$ cat src/rtl/fan_ctrl_if.sv
// fan_ctrl_if: bundle of the handshake and bus signals around fan_ctrl.
//   cfg_*  : configuration stream into the scheduler (valid/ready)
//   in_*   : data beat stream into the scheduler (valid/ready)
//   tree_* : registered issue-stage drive to fan_tree, plus its results
//   out_*  : registered result stream (valid/ready)
//   busy   : scheduler has queued or in-flight work
// Modports: slave = fan_ctrl side, master = environment side.
interface fan_ctrl_if #(
    parameter int N        = 8,
    parameter int DW_DATA  = 8,
    parameter int N_ADDERS = N - 1
);
    logic                            cfg_valid;
    logic                            cfg_ready;
    logic [N_ADDERS-1:0]             cfg_add_en;
    logic [N_ADDERS-1:0]             cfg_bypass_en;
    logic [6*N_ADDERS-1:0]           cfg_sel;
    logic [7:0]                      cfg_repeat;

    logic                            in_valid;
    logic                            in_ready;
    logic [DW_DATA*N-1:0]            in_data;
    logic [2*N-1:0]                  in_tag;

    logic [N_ADDERS-1:0]             tree_add_en;
    logic [N_ADDERS-1:0]             tree_bypass_en;
    logic [6*N_ADDERS-1:0]           tree_sel;
    logic [DW_DATA*N-1:0]            tree_in;
    logic [2*N-1:0]                  tree_edge_tag_in;
    logic [2*N_ADDERS-1:0]           tree_out_valid;
    logic [DW_DATA*2*N_ADDERS-1:0]   tree_out;

    logic                            out_valid;
    logic                            out_ready;
    logic [DW_DATA*2*N_ADDERS-1:0]   out_data;
    logic [2*N_ADDERS-1:0]           out_lane_valid;
    logic                            busy;

    modport slave (
        input  cfg_valid, cfg_add_en, cfg_bypass_en, cfg_sel, cfg_repeat,
        input  in_valid, in_data, in_tag,
        input  tree_out_valid, tree_out,
        input  out_ready,
        output cfg_ready, in_ready,
        output tree_add_en, tree_bypass_en, tree_sel, tree_in, tree_edge_tag_in,
        output out_valid, out_data, out_lane_valid, busy
    );

    modport master (
        output cfg_valid, cfg_add_en, cfg_bypass_en, cfg_sel, cfg_repeat,
        output in_valid, in_data, in_tag,
        output tree_out_valid, tree_out,
        output out_ready,
        input  cfg_ready, in_ready,
        input  tree_add_en, tree_bypass_en, tree_sel, tree_in, tree_edge_tag_in,
        input  out_valid, out_data, out_lane_valid, busy
    );
endinterface

$ cat src/rtl/fan_ctrl.sv
// fan_ctrl: configuration scheduler and two-stage pipeline wrapper for fan_tree.
// Configurations (each with a repeat count) queue in a small FIFO; the head is
// made active and bound to the next max(repeat,1) data beats. Each accepted beat
// is latched with a copy of its configuration in the issue stage (driving the
// tree), and the tree result is captured in the output stage.
// Ports:
//   clk   : clock, rising edge
//   rst_n : asynchronous active-low reset
//   flush : synchronous clear of all queued and in-flight work
//   bus   : fan_ctrl_if.slave (cfg_*, in_*, tree_*, out_*, busy)
//
// state  | meaning
// NOCFG  | no configuration active, data not accepted
// ACTIVE | configuration loaded, r_beats_left beats remain
module fan_ctrl #(
    parameter int N         = 8,
    parameter int DW_DATA   = 8,
    parameter int N_ADDERS  = N - 1,
    parameter int CFG_DEPTH = 4
) (
    input  logic      clk,
    input  logic      rst_n,
    input  logic      flush,
    fan_ctrl_if.slave bus
);
    localparam int PW   = $clog2(CFG_DEPTH);
    localparam int CNTW = PW + 1;

    typedef struct packed {
        logic [N_ADDERS-1:0]   add_en;
        logic [N_ADDERS-1:0]   bypass_en;
        logic [6*N_ADDERS-1:0] sel;
        logic [7:0]            rpt;
    } cfg_t;

    typedef enum logic {NOCFG = 1'b0, ACTIVE = 1'b1} state_t;

    state_t                        r_state, w_state_nxt;
    cfg_t                          r_fifo [CFG_DEPTH];
    logic [PW-1:0]                 r_wr_ptr, r_rd_ptr;
    logic [CNTW-1:0]               r_count;
    logic [N_ADDERS-1:0]           r_act_add, r_act_byp;
    logic [6*N_ADDERS-1:0]         r_act_sel;
    logic [7:0]                    r_beats_left;
    logic                          r_iss_valid;
    logic [N_ADDERS-1:0]           r_iss_add, r_iss_byp;
    logic [6*N_ADDERS-1:0]         r_iss_sel;
    logic [DW_DATA*N-1:0]          r_iss_data;
    logic [2*N-1:0]                r_iss_tag;
    logic                          r_out_valid;
    logic [DW_DATA*2*N_ADDERS-1:0] r_out_data;
    logic [2*N_ADDERS-1:0]         r_out_lane_valid;

    cfg_t w_cfg_in, w_head;
    logic w_cfg_ready, w_fifo_ne, w_push, w_pop;
    logic w_out_adv, w_iss_adv, w_in_ready, w_in_acc;

    assign w_cfg_in    = '{add_en: bus.cfg_add_en, bypass_en: bus.cfg_bypass_en,
                           sel: bus.cfg_sel, rpt: bus.cfg_repeat};
    assign w_head      = r_fifo[r_rd_ptr];
    // Ready depends on occupancy only: a same-cycle pop never opens a full FIFO.
    assign w_cfg_ready = (r_count != CNTW'(CFG_DEPTH));
    assign w_fifo_ne   = (r_count != '0);
    assign w_push      = bus.cfg_valid && w_cfg_ready && !flush;

    assign w_out_adv   = !r_out_valid || bus.out_ready;
    assign w_iss_adv   = r_iss_valid && w_out_adv;
    assign w_in_ready  = (r_state == ACTIVE) && (!r_iss_valid || w_iss_adv);
    assign w_in_acc    = bus.in_valid && w_in_ready && !flush;

    always_ff @(posedge clk or negedge rst_n) begin
        if (!rst_n) r_state <= NOCFG;
        else        r_state <= w_state_nxt;
    end

    // Pop doubles as "load active register"; retiring on the last beat pops
    // the next head in the same edge so there is no bubble between configs.
    always_comb begin
        w_state_nxt = r_state;
        w_pop       = 1'b0;
        case (r_state)
            NOCFG: begin
                if (w_fifo_ne) begin
                    w_pop       = 1'b1;
                    w_state_nxt = ACTIVE;
                end
            end
            ACTIVE: begin
                if (w_in_acc && (r_beats_left == 8'd1)) begin
                    if (w_fifo_ne) w_pop       = 1'b1;
                    else           w_state_nxt = NOCFG;
                end
            end
            default: w_state_nxt = NOCFG;
        endcase
        if (flush) begin
            w_state_nxt = NOCFG;
            w_pop       = 1'b0;
        end
    end

    always_ff @(posedge clk or negedge rst_n) begin
        if (!rst_n) begin
            for (int i = 0; i < CFG_DEPTH; i++) r_fifo[i] <= '0;
            r_wr_ptr <= '0;
            r_rd_ptr <= '0;
            r_count  <= '0;
        end else if (flush) begin
            r_wr_ptr <= '0;
            r_rd_ptr <= '0;
            r_count  <= '0;
        end else begin
            if (w_push) begin
                r_fifo[r_wr_ptr] <= w_cfg_in;
                r_wr_ptr         <= r_wr_ptr + PW'(1);
            end
            if (w_pop) r_rd_ptr <= r_rd_ptr + PW'(1);
            r_count <= r_count + CNTW'(w_push) - CNTW'(w_pop);
        end
    end

    always_ff @(posedge clk or negedge rst_n) begin
        if (!rst_n) begin
            r_act_add    <= '0;
            r_act_byp    <= '0;
            r_act_sel    <= '0;
            r_beats_left <= '0;
        end else if (!flush) begin
            if (w_pop) begin
                r_act_add    <= w_head.add_en;
                r_act_byp    <= w_head.bypass_en;
                r_act_sel    <= w_head.sel;
                r_beats_left <= (w_head.rpt == 8'd0) ? 8'd1 : w_head.rpt;
            end else if (w_in_acc) begin
                r_beats_left <= r_beats_left - 8'd1;
            end
        end
    end

    // Issue stage carries its own config copy so a retiring config never
    // changes what the tree sees for a beat already issued.
    always_ff @(posedge clk or negedge rst_n) begin
        if (!rst_n) begin
            r_iss_valid <= 1'b0;
            r_iss_add   <= '0;
            r_iss_byp   <= '0;
            r_iss_sel   <= '0;
            r_iss_data  <= '0;
            r_iss_tag   <= '0;
        end else if (flush) begin
            r_iss_valid <= 1'b0;
        end else if (w_in_acc) begin
            r_iss_valid <= 1'b1;
            r_iss_add   <= r_act_add;
            r_iss_byp   <= r_act_byp;
            r_iss_sel   <= r_act_sel;
            r_iss_data  <= bus.in_data;
            r_iss_tag   <= bus.in_tag;
        end else if (w_iss_adv) begin
            r_iss_valid <= 1'b0;
        end
    end

    always_ff @(posedge clk or negedge rst_n) begin
        if (!rst_n) begin
            r_out_valid      <= 1'b0;
            r_out_data       <= '0;
            r_out_lane_valid <= '0;
        end else if (flush) begin
            r_out_valid <= 1'b0;
        end else if (w_iss_adv) begin
            r_out_valid      <= 1'b1;
            r_out_data       <= bus.tree_out;
            r_out_lane_valid <= bus.tree_out_valid;
        end else if (bus.out_ready) begin
            r_out_valid <= 1'b0;
        end
    end

    assign bus.cfg_ready        = w_cfg_ready;
    assign bus.in_ready         = w_in_ready;
    assign bus.tree_add_en      = r_iss_add;
    assign bus.tree_bypass_en   = r_iss_byp;
    assign bus.tree_sel         = r_iss_sel;
    assign bus.tree_in          = r_iss_data;
    assign bus.tree_edge_tag_in = r_iss_tag;
    assign bus.out_valid        = r_out_valid;
    assign bus.out_data         = r_out_data;
    assign bus.out_lane_valid   = r_out_lane_valid;
    assign bus.busy             = w_fifo_ne || (r_state == ACTIVE) || r_iss_valid || r_out_valid;
endmodule

$ cat src/flat_wrapper.sv
// flat-port wrapper written by rule: the top's interface ports become plain ports
module fan_ctrl_flat 
#(
    parameter int N         = 8,
    parameter int DW_DATA   = 8,
    parameter int N_ADDERS  = N - 1,
    parameter int CFG_DEPTH = 4
)
  (clk, rst_n, flush, bus_cfg_valid, bus_cfg_add_en, bus_cfg_bypass_en, bus_cfg_sel, bus_cfg_repeat, bus_in_valid, bus_in_data, bus_in_tag, bus_tree_out_valid, bus_tree_out, bus_out_ready, bus_cfg_ready, bus_in_ready, bus_tree_add_en, bus_tree_bypass_en, bus_tree_sel, bus_tree_in, bus_tree_edge_tag_in, bus_out_valid, bus_out_data, bus_out_lane_valid, bus_busy);
  fan_ctrl_if #(.N(N), .DW_DATA(DW_DATA), .N_ADDERS(N_ADDERS)) bus_i ();
  input  logic clk;
  input  logic rst_n;
  input  logic flush;
  input wire logic [$bits(bus_i.cfg_valid)-1:0] bus_cfg_valid;
  input wire logic [$bits(bus_i.cfg_add_en)-1:0] bus_cfg_add_en;
  input wire logic [$bits(bus_i.cfg_bypass_en)-1:0] bus_cfg_bypass_en;
  input wire logic [$bits(bus_i.cfg_sel)-1:0] bus_cfg_sel;
  input wire logic [$bits(bus_i.cfg_repeat)-1:0] bus_cfg_repeat;
  input wire logic [$bits(bus_i.in_valid)-1:0] bus_in_valid;
  input wire logic [$bits(bus_i.in_data)-1:0] bus_in_data;
  input wire logic [$bits(bus_i.in_tag)-1:0] bus_in_tag;
  input wire logic [$bits(bus_i.tree_out_valid)-1:0] bus_tree_out_valid;
  input wire logic [$bits(bus_i.tree_out)-1:0] bus_tree_out;
  input wire logic [$bits(bus_i.out_ready)-1:0] bus_out_ready;
  output wire logic [$bits(bus_i.cfg_ready)-1:0] bus_cfg_ready;
  output wire logic [$bits(bus_i.in_ready)-1:0] bus_in_ready;
  output wire logic [$bits(bus_i.tree_add_en)-1:0] bus_tree_add_en;
  output wire logic [$bits(bus_i.tree_bypass_en)-1:0] bus_tree_bypass_en;
  output wire logic [$bits(bus_i.tree_sel)-1:0] bus_tree_sel;
  output wire logic [$bits(bus_i.tree_in)-1:0] bus_tree_in;
  output wire logic [$bits(bus_i.tree_edge_tag_in)-1:0] bus_tree_edge_tag_in;
  output wire logic [$bits(bus_i.out_valid)-1:0] bus_out_valid;
  output wire logic [$bits(bus_i.out_data)-1:0] bus_out_data;
  output wire logic [$bits(bus_i.out_lane_valid)-1:0] bus_out_lane_valid;
  output wire logic [$bits(bus_i.busy)-1:0] bus_busy;
  assign bus_i.cfg_valid = bus_cfg_valid;
  assign bus_i.cfg_add_en = bus_cfg_add_en;
  assign bus_i.cfg_bypass_en = bus_cfg_bypass_en;
  assign bus_i.cfg_sel = bus_cfg_sel;
  assign bus_i.cfg_repeat = bus_cfg_repeat;
  assign bus_i.in_valid = bus_in_valid;
  assign bus_i.in_data = bus_in_data;
  assign bus_i.in_tag = bus_in_tag;
  assign bus_i.tree_out_valid = bus_tree_out_valid;
  assign bus_i.tree_out = bus_tree_out;
  assign bus_i.out_ready = bus_out_ready;
  assign bus_cfg_ready = bus_i.cfg_ready;
  assign bus_in_ready = bus_i.in_ready;
  assign bus_tree_add_en = bus_i.tree_add_en;
  assign bus_tree_bypass_en = bus_i.tree_bypass_en;
  assign bus_tree_sel = bus_i.tree_sel;
  assign bus_tree_in = bus_i.tree_in;
  assign bus_tree_edge_tag_in = bus_i.tree_edge_tag_in;
  assign bus_out_valid = bus_i.out_valid;
  assign bus_out_data = bus_i.out_data;
  assign bus_out_lane_valid = bus_i.out_lane_valid;
  assign bus_busy = bus_i.busy;
  fan_ctrl #(.N(N), .DW_DATA(DW_DATA), .N_ADDERS(N_ADDERS), .CFG_DEPTH(CFG_DEPTH)) u_core (.clk(clk), .rst_n(rst_n), .flush(flush), .bus(bus_i));
endmodule
$ cat config.mk
export PLATFORM = ihp-sg13g2
export DESIGN_NAME = fan_ctrl_flat
export DESIGN_NICKNAME = d
export VERILOG_FILES = /design/src/rtl/fan_ctrl_if.sv /design/src/rtl/fan_ctrl.sv /design/src/flat_wrapper.sv
export SDC_FILE = /design/constraint.sdc
export NUM_CORES = 1
export LEC_CHECK = 0
export ABC_AREA = 0
export ABC_CLOCK_PERIOD_IN_PS = 1800
export BUFFER_PORTS_ARGS = -buffer_cell sg13g2_buf_2
export CAP_MARGIN = 20
export CORE_AREA = 17 17 316 319
export CTS_CLUSTER_DIAMETER = 30
export DETAILED_ROUTE_END_ITERATION = 16
export DIE_AREA = 0 0 333 336
export PLACE_DENSITY = 0.81
export SLEW_MARGIN = 15
export SYNTH_ARGS = -nofsm -noshare
export SYNTH_HDL_FRONTEND = slang
export SYNTH_SLANG_ARGS = --single-unit
$ cat constraint.sdc
create_clock -name clk -period 1.8 [get_ports clk]
set_input_delay 0.27 -clock clk [delete_from_list [all_inputs] [get_ports clk]]
set_output_delay 0.27 -clock clk [all_outputs]
set_load 0.005 [all_outputs]
# Yosys cells after proc, flatten, opt, wreduce, memory -nomap -nowiden
# Index checks and enable logic that the tools add are counted.
# word_totals
regBits	592
input_bits	276
output_inout_bits	266
word_cells	102
# op_classes
addsub	5
n_lt_le_gt_ge	3
n_eq_ne	2
mux	27
bitwise	4
reduce_logical	28
# ops
operator	n
256-bit bitwise mux	1
64-bit two-way mux	3
64-bit binary-select mux with 2-bit select	1
64-bit demux with 2-bit select	1
8-bit two-way mux	3
1-bit two-way mux	11
2-bit AND reduction	5
3-bit nonzero test	3
8-bit by 1-bit equality test with 1-bit output, second input constant	1
1-bit logical AND	8
8-bit logical NOT	1
2-bit two-way mux	4
8-bit by 1-bit subtractor with 8-bit output, second input constant	1
3-bit greater-or-equal comparator, second input constant	2
2-bit NOT with 3-bit output	2
2-bit nonzero test	3
1-bit logical OR	5
2-bit by 1-bit adder with 2-bit output, second input constant	2
1-bit case mux with 2 select lines	2
3-bit by 1-bit adder with 3-bit output	1
1-bit logical NOT	3
3-bit by 1-bit less-than comparator with 1-bit output, second input constant	1
3-bit two-way mux	1
3-bit != test, second input constant	1
2 further kinds	3

# Depth between registers and ports, before layout
# Gate-level depths: netlist of the first run.
# logic_depth
ltp_word	13
depth_mapped	11
depth_no_buf	6

# Least setup slack after synthesis of the first run
# Ideal clock, no wire load.
# synth_timing
path_type	register to register
from	register u_core.r_beats_left[1]
to	register u_core.r_act_byp[0]
setup_time_ns	0.122
arrival_time_ns	1.216
t_required_ns	1.678
setup_slack_ns	0.462
path_stages_with_launch	10
path_cell_list	dfrbpq_1 > buf_8 > nor4_2 > and4_1 > buf_8 > a21oi_2 > nor2_2 > buf_8 > buf_16 > mux2_1
# synth_via
elab_chain_cells	6
# synth_rtl
element	line_no	source
start: declaration	fan_ctrl.sv:44	logic [7:0] r_beats_left;
start signal: assignment	fan_ctrl.sv:133	r_beats_left <= (w_head.rpt == 8'd0) ? 8'd1 : w_head.rpt;
start signal: assignment	fan_ctrl.sv:135	r_beats_left <= r_beats_left - 8'd1;
8-bit by 1-bit equality test with 1-bit output	fan_ctrl.sv:89	if (w_in_acc && (r_beats_left == 8'd1)) begin
1-bit logical AND	fan_ctrl.sv:89	
1-bit two-way mux	fan_ctrl.sv:89	
1-bit case mux with 2 select lines	fan_ctrl.sv:81	case (r_state)
1-bit two-way mux	fan_ctrl.sv:96	if (flush) begin
2-bit AND reduction (no source line)	-	
end signal: assignment	fan_ctrl.sv:131	r_act_byp <= w_head.bypass_en;
end: declaration	fan_ctrl.sv:42	logic [N_ADDERS-1:0] r_act_add, r_act_byp;
# No other way between the ends.
# A chain may end at the register's enable or synchronous reset.

# Worst setup path in the final report of the first run
# layout_timing
from	register u_core.r_count[0]
to	register u_core.r_fifo[45] (netlist name)
# layout_via
elab_chain_cells	4
# layout_rtl
element	line_no	source
start: declaration	fan_ctrl.sv:41	logic [CNTW-1:0] r_count;
start signal: assignment	fan_ctrl.sv:118	r_count <= r_count + CNTW'(w_push) - CNTW'(w_pop);
3-bit != test	fan_ctrl.sv:62	assign w_cfg_ready = (r_count != CNTW'(CFG_DEPTH));
1-bit logical AND (2 in series)	fan_ctrl.sv:64	assign w_push = bus.cfg_valid && w_cfg_ready && !flush;
2-bit AND reduction (no source line)	-	
end signal: indexed assignment	fan_ctrl.sv:114	r_fifo[r_wr_ptr] <= w_cfg_in;
end: declaration	fan_ctrl.sv:39	cfg_t r_fifo [CFG_DEPTH];
# No other way between the ends.

==> results.toml, run 1 <==
[clock_tree]
tritoncts.num_buffers = 187
path_clk_slew_ps = 20
htree_num_levels = 5
cts_root_buf = "buf_16"
worstSkewPairLatency_ps = 400
clock-sinks = 592
cts_tree = "built"
postCtsSetupRepairBufs = 0
clockBufferDepth = 4

[hold_path]
hp-class = "in2reg"
worst_hold_path.num_cells = 2

[drt]
wl_metal4_mm = 5.58
wire_per_inst_um = 45.9
drt_iter0_markers = 1382
routed-via-count = 17300
detail_route.wirelength_mm = 117
remaining_drc_errors = 0
viasPerCell = 6.81
antenna_left = 0
detail_route.first_pass.iterations = 4
wl_metal2_mm = 60.3
wl_metal3_mm = 50.6

[synth]
seq_total_area_yosys = 0.653
postSynthNetCount = 1703
netlist-cell-type-count = 35
syn-instance-count = 1427
synth_flop_cell = "dfrbpq_1"
ys.warnings.count = 1
yosys_register_bits = 592
postSynthAreaPerCell_um2 = 31.1
mappedNetlistArea_um2 = 44400

[power_and_ir_drop]
power.combinational.fraction = 0.134
power.share.sequential = 0.462
total_switching_power_uw = 11400
power.share.clock = 0.404
internal-power_uw = 45200
leakage_component_of_the_power_uw = 2.45
power-per-cell-area_nw_per_um2 = 915
vdd_drop_max_uv = 17900
switching_share = 0.201

[worst_setup_path]
top_family_by_delay_on_critical_path = "simple AND/OR/NAND/NOR gates"
worst_ep_required_time_ps = 2070
r2r_setup_slack_ps = 180
timing.reg2reg.worst_path_depth = 6
worst_path_max_delay_cell = "buf_1"
start_kind = "flip-flop"
crit_path_end_kind = "flip-flop"
worst-setup-path-type = "reg2reg"
crit_path_cell_trace = "nand3b_1 > nand2_2 > or2_1 > or3_1 > buf_1 > mux2_1"
worst_ep_arrival_time_ps = 1890
critical_path_buf_inv_count = 1
cp.depth = 6
critPathMaxStageDelay_ps = 310
cp_max_fanout = 8

[grt]
grt_start_max_net_pins = 17
globalRouteTotalUtil = 0.117
grt_pass1_wl_mm = 148
globalRoute.totalOverflow = 0
vias_in_the_first_global_route = 17200
antenna_found_initial = 0

[die]
core-area_um2 = 89200
placement_rows = 79
ios = 542
floorplan.tapcells = 0
initial_core_util = 0.498
vertical_extent_of_the_die_um = 336
die_area_um2 = 112000
chipWidth_um = 333

[timing]
timing.final.max_slew_violations = 0
finalHoldViolations = 0
fin_worst_skew_ps = 19.8
tightestPinTransition_ps = 384
period_share = 0.899
setup_ws_ps = 182
fanout_violations = 1
total_neg_setup_slack_ps = 0
setup_viol = 0
slew-limit-headroom = 0.847
timing.final.crit_period_ps = 1620
grt_setup_unrepaired = "false"
fmaxAchievable_ghz = 0.618

[cells_and_area]
nNetsFinal = 2714
layout-drive-gt1-share = 0.347
multi_input_area_um2 = 13800
layout.filler_cells = 3196
finalInstanceArea_um2 = 61900
antenna_fix_cells = 0
postLayoutCoreUtil = 0.694
finalNonFillerCells = 2537
regArea_um2 = 29000
area_added_between_synthesis_and_finish_pct = 39.4

[placed_design]
postPlaceCellArea_um2 = 50000
preCtsSetupSlack_ps = 162
placed_cells_incl_taps = 2119
finalWeightedCongestion = 0.586
placement.io_buffers = 541
dpl.hpwl_mm = 72.4

[job]
drv_cap = 0

[outcome]
status = "complete, but fails checks"
failed_checks = "max-fanout violations"
synthesized netlist by cell type (all sizes together) (4+ instances only):
cell type,instances,area (µm²)
a21oi,12,114
and2,4,36.3
buf,99,1570
dfrbpq,592,29000
inv,7,39.9
mux2,575,10400
mux4,64,2440
nand2,13,98.0
nor2,8,61.7
nor3,8,72.6
o21ai,11,99.8
xnor2,5,72.6
cell families (layout without fill, tap and decap cells):
kind of cell | after synthesis | count (layout) | share of synthesized area
multiplexers | 639 | 639 | 0.290
XOR/XNOR | 6 | 6 | 0.00196
flip-flops | 592 | 592 | 0.653
AO/OA/AOI/OAI | 27 | 27 | 0.00601
buffers and inverters | 106 | 1216 | 0.0363
AND/OR/NAND/NOR | 57 | 57 | 0.0125
power by group through the flow:
stage	clock, µW	combinational (µW)	sequential [µW]
finish	22900	7590	26100
detailed placement	0	6900	25900
CTS	22600	7150	26000
floorplan	0	3740	25300
global route	23400	8000	26400
global placement	0	6770	25700
final cells by class:
class | count | area share
multi-input cells | 729 | 0.223
flip-flops and latches | 592 | 0.469
clock inverters | 78 | 0.00853
repair buffers | 921 | 0.150
inverters | 7 | 0.000645
clock buffers | 210 | 0.150
worst reg2reg max path: stages, from the launching register on:
cell and delay [ps]:
dfrbpq_1 220, nand3b_1 240, nand2_2 120, or2_1 130, or3_1 260, buf_1 310
mux2_1 230
worst paths after layout:
| check | end | startpoint |
|---|---|---|
| worst max-delay path | u_core.r_fifo[45] | u_core.r_count[0] |
| worst min-delay path | u_core.bus.out_valid | flush |
| worst max register to register | u_core.r_fifo[45] | u_core.r_count[0] |
| worst min register to register | u_core.bus.tree_sel[32] | u_core.r_act_sel[32] |
| max in group asynchronous | u_core.bus.tree_in[11] | rst_n |
| min in group asynchronous | u_core.r_fifo[61] | rst_n |
layout by cell type, fill, tap and decap left out, types with 26 or more instances in the layout:
master	count
mux4_1	64
mux2_1	575
buf_16	198
dfrbpq_1	592
inv_1	39
dlygate4sd3_1	130
buf_1	171
buf_8	26
inv_2	40
buf_2	594
flip-flops by register name (all words and copies together), names as in the netlist, 8 cells and up:
register                     cells
u_core.bus.out_data            112
u_core.r_act_sel                42
u_core.bus.out_lane_valid       14
u_core.bus.tree_edge_tag_in     16
u_core.r_fifo                  256
u_core.r_beats_left              8
u_core.bus.tree_sel             42
u_core.bus.tree_in              64
per-stage QoR:
stage                     total power, µW  hold WS [ps]
after floorplan                     29100           290
after global placement              32500           301
after detailed placement            32800           307
after CTS                           55700          4.68
after global routing                57900         -5.63
final                               56600          61.6
per-layer routing:
| metal | global-route usage | vias up | share of wire |
|---|---|---|---|
| Metal1 | - | 7899 | - |
| Metal2 | 0.287 | 8700 | 0.52 |
| Metal3 | 0.188 | 673 | 0.43 |
| Metal5 | 0 | - | 0.00056 |
| Metal4 | 0.00332 | 14 | 0.048 |
timing repair:
item                                   CTS  global route
gates resized for setup                  0             0
hold buffers                             0           130
endpoints found under the hold margin    0           130
Power figures use the tool's default switching activity.
==> run 2: changes to the inputs <==
--- a/config.mk
+++ b/config.mk
@@ -5,15 +5,15 @@
 export SDC_FILE = /design/constraint.sdc
 export NUM_CORES = 1
 export LEC_CHECK = 0
-export ABC_AREA = 0
+export ABC_AREA = 1
 export ABC_CLOCK_PERIOD_IN_PS = 1800
 export BUFFER_PORTS_ARGS = -buffer_cell sg13g2_buf_2
 export CAP_MARGIN = 20
-export CORE_AREA = 17 17 316 319
+export CORE_AREA = 17 17 320 323
 export CTS_CLUSTER_DIAMETER = 30
 export DETAILED_ROUTE_END_ITERATION = 16
-export DIE_AREA = 0 0 333 336
-export PLACE_DENSITY = 0.81
+export DIE_AREA = 0 0 337 340
+export PLACE_DENSITY = 0.8
 export SLEW_MARGIN = 15
 export SYNTH_ARGS = -nofsm -noshare
 export SYNTH_HDL_FRONTEND = slang
==> run 2 against run 1 <==
Against the previous run:
- the run still ends with max-fanout violations unresolved
- critical endpoint is now u_core.r_fifo[245]
- critical path type unchanged
- sequential power barely moved
- non-clock buffer count up 37
- global-route usage is 0.85 points higher
==> results.toml, run 2 <==
[synth]
seq_total_area_yosys = 0.637
mappedNetlistArea_um2 = 45500
syn-instance-count = 2311
synth.top_cell.area_share = 0.637
synth_flop_cell = "dfrbpq_1"
synth_most_common_cell = "dfrbpq_1"
yosys_register_bits = 592
netlist.top_cell.by_area = "dfrbpq_1"
netlist-cell-type-count = 28
post_synth_most_frequent_cells = "dfrbpq_1, o21ai_1, nand2_1"
postSynthNetCount = 2587
postSynthAreaPerCell_um2 = 19.7
ys.warnings.count = 1
most_area_consuming_cells_after_synthesis = "dfrbpq_1, o21ai_1, mux2_1"

[cells_and_area]
finalNonFillerCells = 3394
most-common-layout-cells = "dfrbpq_1, buf_2, o21ai_1"
largest_reg_flops = 256
area_added_between_synthesis_and_finish_pct = 37.2
nNetsFinal = 3573
antenna_fix_cells = 0
layout-drive-gt1-share = 0.257
largest_register = "u_core.r_fifo"
layout.cells.most_common = "dfrbpq_1"

[worst_setup_path]
cp_max_fanout = 8
critPathMaxStageDelay_ps = 220
start_kind = "flip-flop"
critical_path_buf_inv_count = 5
worst_ep_required_time_ps = 2050
crit_path_cell_trace = "inv_1 > nand3b_1 > and2_1 > nand2_2 > inv_4 > nand3_1 > buf_4 > buf_2 > buf_1 > nand2_1 > o21ai_1"
crit_path_start = "u_core.r_count[0]"
worst_path_max_delay_cell = "buf_1"
crit_path_end_kind = "flip-flop"
top_family_by_delay_on_critical_path = "buffers and inverters"
worst-setup-path-type = "reg2reg"
rr_startpoint = "u_core.r_count[0]"
worst_ep_arrival_time_ps = 1840

[power_and_ir_drop]
power.combinational.fraction = 0.136
power.share.sequential = 0.455
vdd_drop_max_uv = 19600
power.share.clock = 0.409
leakage_component_of_the_power_uw = 2.50
internal-power_uw = 45300
power-per-cell-area_nw_per_um2 = 922
total_switching_power_uw = 12200
switching_share = 0.213

[clock_tree]
worstSkewPairLatency_ps = 400
cts_root_buf = "buf_16"
cts.hold.buffers_added = 0
postCtsSetupRepairBufs = 0
clockBufferDepth = 4
clock-sinks = 592
path_clk_slew_ps = 20
tritoncts.num_buffers = 185
cts_tree = "built"
htree_num_levels = 5
ctsResizeCount = 0

[placed_design]
finalWeightedCongestion = 0.515
placed_cells_incl_taps = 3065
placement.io_buffers = 541
dpl.hpwl_mm = 81.0
preCtsSetupSlack_ps = 117

[drt]
detail_route.first_pass.iterations = 5
wl_metal4_mm = 7.12
wire_per_inst_um = 35.6
wl_metal2_mm = 61.9
remaining_drc_errors = 0
routed-via-count = 21800
detail_route.wirelength_mm = 121
wl_metal3_mm = 51.9
drt_iter0_markers = 1611
antenna_left = 0
viasPerCell = 6.42

[timing]
setup_viol = 0
total_neg_setup_slack_ps = 0
period_share = 0.888
slew-limit-headroom = 0.875
fmaxAchievable_ghz = 0.626
setup_ws_ps = 202
timing.final.max_slew_violations = 0
tightestPinTransition_ps = 314
timing.final.crit_period_ps = 1600
fanout_violations = 1
fin_worst_skew_ps = 25.5
hold-worst-slack_ps = 65.0
finalHoldViolations = 0

[die]
die_area_um2 = 115000
core-area_um2 = 91400
initial_core_util = 0.498
placement_rows = 80
chipWidth_um = 337
vertical_extent_of_the_die_um = 340
ios = 542
floorplan.tapcells = 0

[grt]
grt_start_max_net_pins = 17
globalRouteTotalUtil = 0.125
vias_in_the_first_global_route = 21300
grt_pass1_wl_mm = 169
antenna_found_initial = 0
globalRoute.totalOverflow = 0

[hold_path]
worst_hold_startpoint = "bus_in_data[1]"
hp-class = "in2reg"

[outcome]
status = "complete, but fails checks"
failed_checks = "max-fanout violations"

[job]
drv_cap = 0
## run 2: changes by cell type after synthesis, moves of 20 or more
| cell | previous run | this run |
|---|---|---|
| nand2_1 | 12 | 339 |
| mux2_1 | 575 | 206 |
| inv_1 | 6 | 200 |
| nor2_1 | 7 | 119 |
| buf_4 | 10 | 61 |
| mux4_1 | 64 | 0 |
| nand3_1 | 1 | 21 |
| o21ai_1 | 11 | 501 |
| a21oi_1 | 11 | 133 |
## run 2: power groups by stage
stage | registers (µW) | clock network [µW] | logic (µW)
floorplan | 25600 | 0 | 3490
global placement | 25900 | 0 | 7060
detailed placement | 26100 | 0 | 7290
CTS | 26100 | 23400 | 7620
global route | 26500 | 24200 | 8480
finish | 26200 | 23500 | 7820
## run 2: worst paths after layout
| path | depth (start not counted) | slack [ps] | endpoint |
|---|---|---|---|
| min reg2reg | 2 | 270 | u_core.bus.tree_sel[36] |
| min | 2 | 60 | u_core.bus.tree_in[1] |
| max in group asynchronous | 5 | 780 | u_core.bus.tree_in[23] |
| max | 11 | 200 | u_core.r_fifo[245] |
| min in group asynchronous | 2 | 370 | u_core.bus.out_data[110] |
| max reg2reg | 11 | 200 | u_core.r_fifo[245] |
## run 2: final cells by class
cell class | count | area [µm²]
fillers | 3640 | 29000
flip-flops and latches | 592 | 29000
multi-input cells | 1356 | 13400
clock buffers | 222 | 9660
repair buffers | 958 | 8750
inverters | 204 | 1120
clock inverters | 62 | 446
## run 2: worst register-to-register path, stage by stage, from the launching register on
cell and delay [ps]:
dfrbpq_1 180, inv_1 60, nand3b_1 180, and2_1 150, nand2_2 70, inv_4 60
nand3_1 40, buf_4 140, buf_2 150, buf_1 220, nand2_1 120, o21ai_1 70
## run 2: metal layers
metal	part of all wire	vias up	track usage
Metal1	-	10300	-
Metal2	0.51	10500	0.312
Metal4	0.059	10	0.00756
Metal3	0.43	973	0.193
Metal5	0.00073	-	0
## run 2: through the flow
stage | total power [µW] | util | area, µm²
2_1_floorplan | 29100 | - | 45500
3_3_place_gp | 33000 | 0.564 | 51600
3_5_place_dp | 33400 | 0.564 | 51600
4_1_cts | 57100 | 0.674 | 61700
5_1_grt | 59100 | 0.682 | 62400
6_report | 57600 | 0.682 | 62400
## run 2: logic make-up (layout without fill, tap and decap cells)
kind of cell              count (synthesis)  count (layout)  share of synthesized area
DFF                                     592             592                      0.637
muxes                                   206             206                     0.0821
xor gates and xnor gates                  2               2                   0.000638
AOI/OAI and AO/OA                       640             640                      0.128
buffers and inverters                   363            1446                     0.0674
and+or+nand+nor                         508             508                     0.0843
==> run 3: changes to the inputs <==
--- a/config.mk
+++ b/config.mk
@@ -9,11 +9,12 @@
 export ABC_CLOCK_PERIOD_IN_PS = 1800
 export BUFFER_PORTS_ARGS = -buffer_cell sg13g2_buf_2
 export CAP_MARGIN = 20
-export CORE_AREA = 17 17 320 323
-export CTS_CLUSTER_DIAMETER = 30
+export CORE_AREA = 17 17 306 309
+export CTS_CLUSTER_DIAMETER = 200
 export DETAILED_ROUTE_END_ITERATION = 16
-export DIE_AREA = 0 0 337 340
-export PLACE_DENSITY = 0.8
+export DIE_AREA = 0 0 323 326
+export PLACE_DENSITY = 0.87
+export RECOVER_POWER = 25
 export SLEW_MARGIN = 15
 export SYNTH_ARGS = -nofsm -noshare
 export SYNTH_HDL_FRONTEND = slang
==> run 3 against run 2 <==
Against the previous run:
- the run still ends with max-fanout violations unresolved
- die area decreased by 8.1%
- flip-flop and latch count is the same
- first-iteration DRC count down 14%
- global-route usage grew 0.51 points
- final area decreased by 11%
- hold slack better by 70 ps
- clock skew down 15 ps
- wire length is 8.9% lower
- utilization down 0.93 points
- combinational power decreased by 3.1%
- sequential share of layout area grew 5.5 points
- non-clock buffer count shrank 54
==> results.toml, run 3 (synthesized netlist as in run 2, its figures left out) <==
[cells_and_area]
layout-drive-gt1-share = 0.222
area_added_between_synthesis_and_finish_pct = 22.6
layout.cells.most_common = "dfrbpq_1"
most-common-layout-cells = "dfrbpq_1, buf_2, o21ai_1"
largest_reg_flops = 256
postLayoutCoreUtil = 0.673
antenna_fix_cells = 0
largest_register = "u_core.r_fifo"
nNetsFinal = 3425

[grt]
globalRouteTotalUtil = 0.131
grt_start_max_net_pins = 17
globalRoute.totalOverflow = 0
global_route.peak_usage_layer = "Metal2"
grt.metal4_usage = 0.00835
groute.layer.metal2.usage = 0.324
vias_in_the_first_global_route = 20500
grt_pass1_wl_mm = 161
antenna_found_initial = 0
gr-usage-metal3 = 0.201

[timing]
timing.final.max_slew_violations = 0
fanout_violations = 1
grt_setup_unrepaired = "false"
tightestPinTransition_ps = 333
fmaxAchievable_ghz = 0.629
slew-limit-headroom = 0.867
fin_worst_skew_ps = 11.0
setup_viol = 0
total_neg_setup_slack_ps = 0
hold-worst-slack_ps = 135
timing.final.crit_period_ps = 1590
period_share = 0.883
finalHoldViolations = 0

[worst_setup_path]
path_common_cell = "buf_1"
worst_ep_required_time_ps = 1990
critical_path_buf_inv_count = 4
critPathMaxStageDelay_ps = 250
start_kind = "flip-flop"
timing.reg2reg.worst_path_depth = 9
worst_ep_arrival_time_ps = 1780
r2r_end = "u_core.bus.tree_sel[35]"
rr_startpoint = "u_core.bus.out_valid"
crit_path_end_kind = "flip-flop"
cp_max_fanout = 8
worst-setup-path-type = "reg2reg"
top_family_by_delay_on_critical_path = "buffers and inverters"
crit_path_cell_trace = "nand3_1 > nand2_2 > nor2b_2 > buf_1 > buf_1 > buf_1 > buf_1 > nor2_1 > a21oi_1"
worst_path_max_delay_cell = "buf_1"
r2r_setup_slack_ps = 210

[clock_tree]
htree_num_levels = 4
path_clk_slew_ps = 30
clock-sinks = 592
cts_root_buf = "buf_16"
tritoncts.num_buffers = 91
cts_tree = "built"
cts.hold.buffers_added = 0
postCtsSetupRepairBufs = 0
ctsResizeCount = 0
clockBufferDepth = 3
worstSkewPairLatency_ps = 330

[drt]
detail_route.wirelength_mm = 110
remaining_drc_errors = 0
viasPerCell = 6.45
drt_iter0_markers = 1387
antenna_left = 0
wire_per_inst_um = 34.9
routed-via-count = 20300
detail_route.first_pass.iterations = 5

[job]
drv_cap = 0

[outcome]
status = "complete, but fails checks"
failed_checks = "max-fanout violations"

[die]
floorplan.tapcells = 0
chipWidth_um = 323
vertical_extent_of_the_die_um = 326
placement_rows = 76
die_area_um2 = 105000
core-area_um2 = 82900
ios = 542
initial_core_util = 0.549

[placed_design]
finalWeightedCongestion = 0.520
dpl.hpwl_mm = 82.4
placement.io_buffers = 541

[hold_path]
timing.hold.worst_endpoint = "u_core.bus.tree_in[2]"
hp-class = "in2reg"
worst_hold_path.num_cells = 2
worst_hold_startpoint = "bus_in_data[2]"

[power_and_ir_drop]
leakage_component_of_the_power_uw = 2.19
power-per-cell-area_nw_per_um2 = 816
vdd_drop_max_uv = 9470
run 3: final cells by class:
class / count / area (µm²)
timing repair buffer: 904 / 7840
multi-input combinational: 1356 / 13400
sequential: 592 / 29000
clock buffer: 97 / 4400
fill: 3477 / 27100
inverter: 204 / 1120
run 3: metal layers:
metal	share of wire	routed length [µm]
Metal3	0.44	48700
Metal5	0.00057	63
Metal2	0.51	56700
Metal4	0.043	4720
run 3: worst reg2reg max path, delay by kind of cell (launching register included):
family	cells	stage delay, ps
compound gates	1	80
buf+inv	4	850
flops	1	210
simple gates	4	310
run 3: how the worst max path moves through the flow:
stage / startpoint / to / depth (start not counted)
after floorplan: flush / u_core.r_count[2] / 13
after global placement: bus_out_ready / u_core.bus.tree_sel[38] / 11
after detailed placement: bus_out_ready / u_core.bus.tree_sel[35] / 11
after CTS: u_core.bus.out_valid / u_core.bus.tree_sel[35] / 9
after global routing: u_core.bus.out_valid / u_core.bus.tree_sel[38] / 9
final: u_core.bus.out_valid / u_core.bus.tree_sel[35] / 9
run 3: report_power, final:
part	switching, µW	internal [µW]
registers	1870	24300
clock network	3960	7820
logic	3920	3660
run 3: stage by stage:
| step | instances | total power, µW | setup slack [ps] | area [µm²] |
|---|---|---|---|---|
| 2_1_floorplan | 2311 | 29100 | 556 | 45500 |
| 3_3_place_gp | 3056 | 32900 | 176 | 51500 |
| 3_5_place_dp | 3056 | 33400 | 85.6 | 51500 |
| 4_1_cts | 3153 | 45400 | 203 | 55900 |
| 5_1_grt | 3153 | 46900 | 82.0 | 55800 |
| 6_report | 3153 | 45500 | 210 | 55800 |
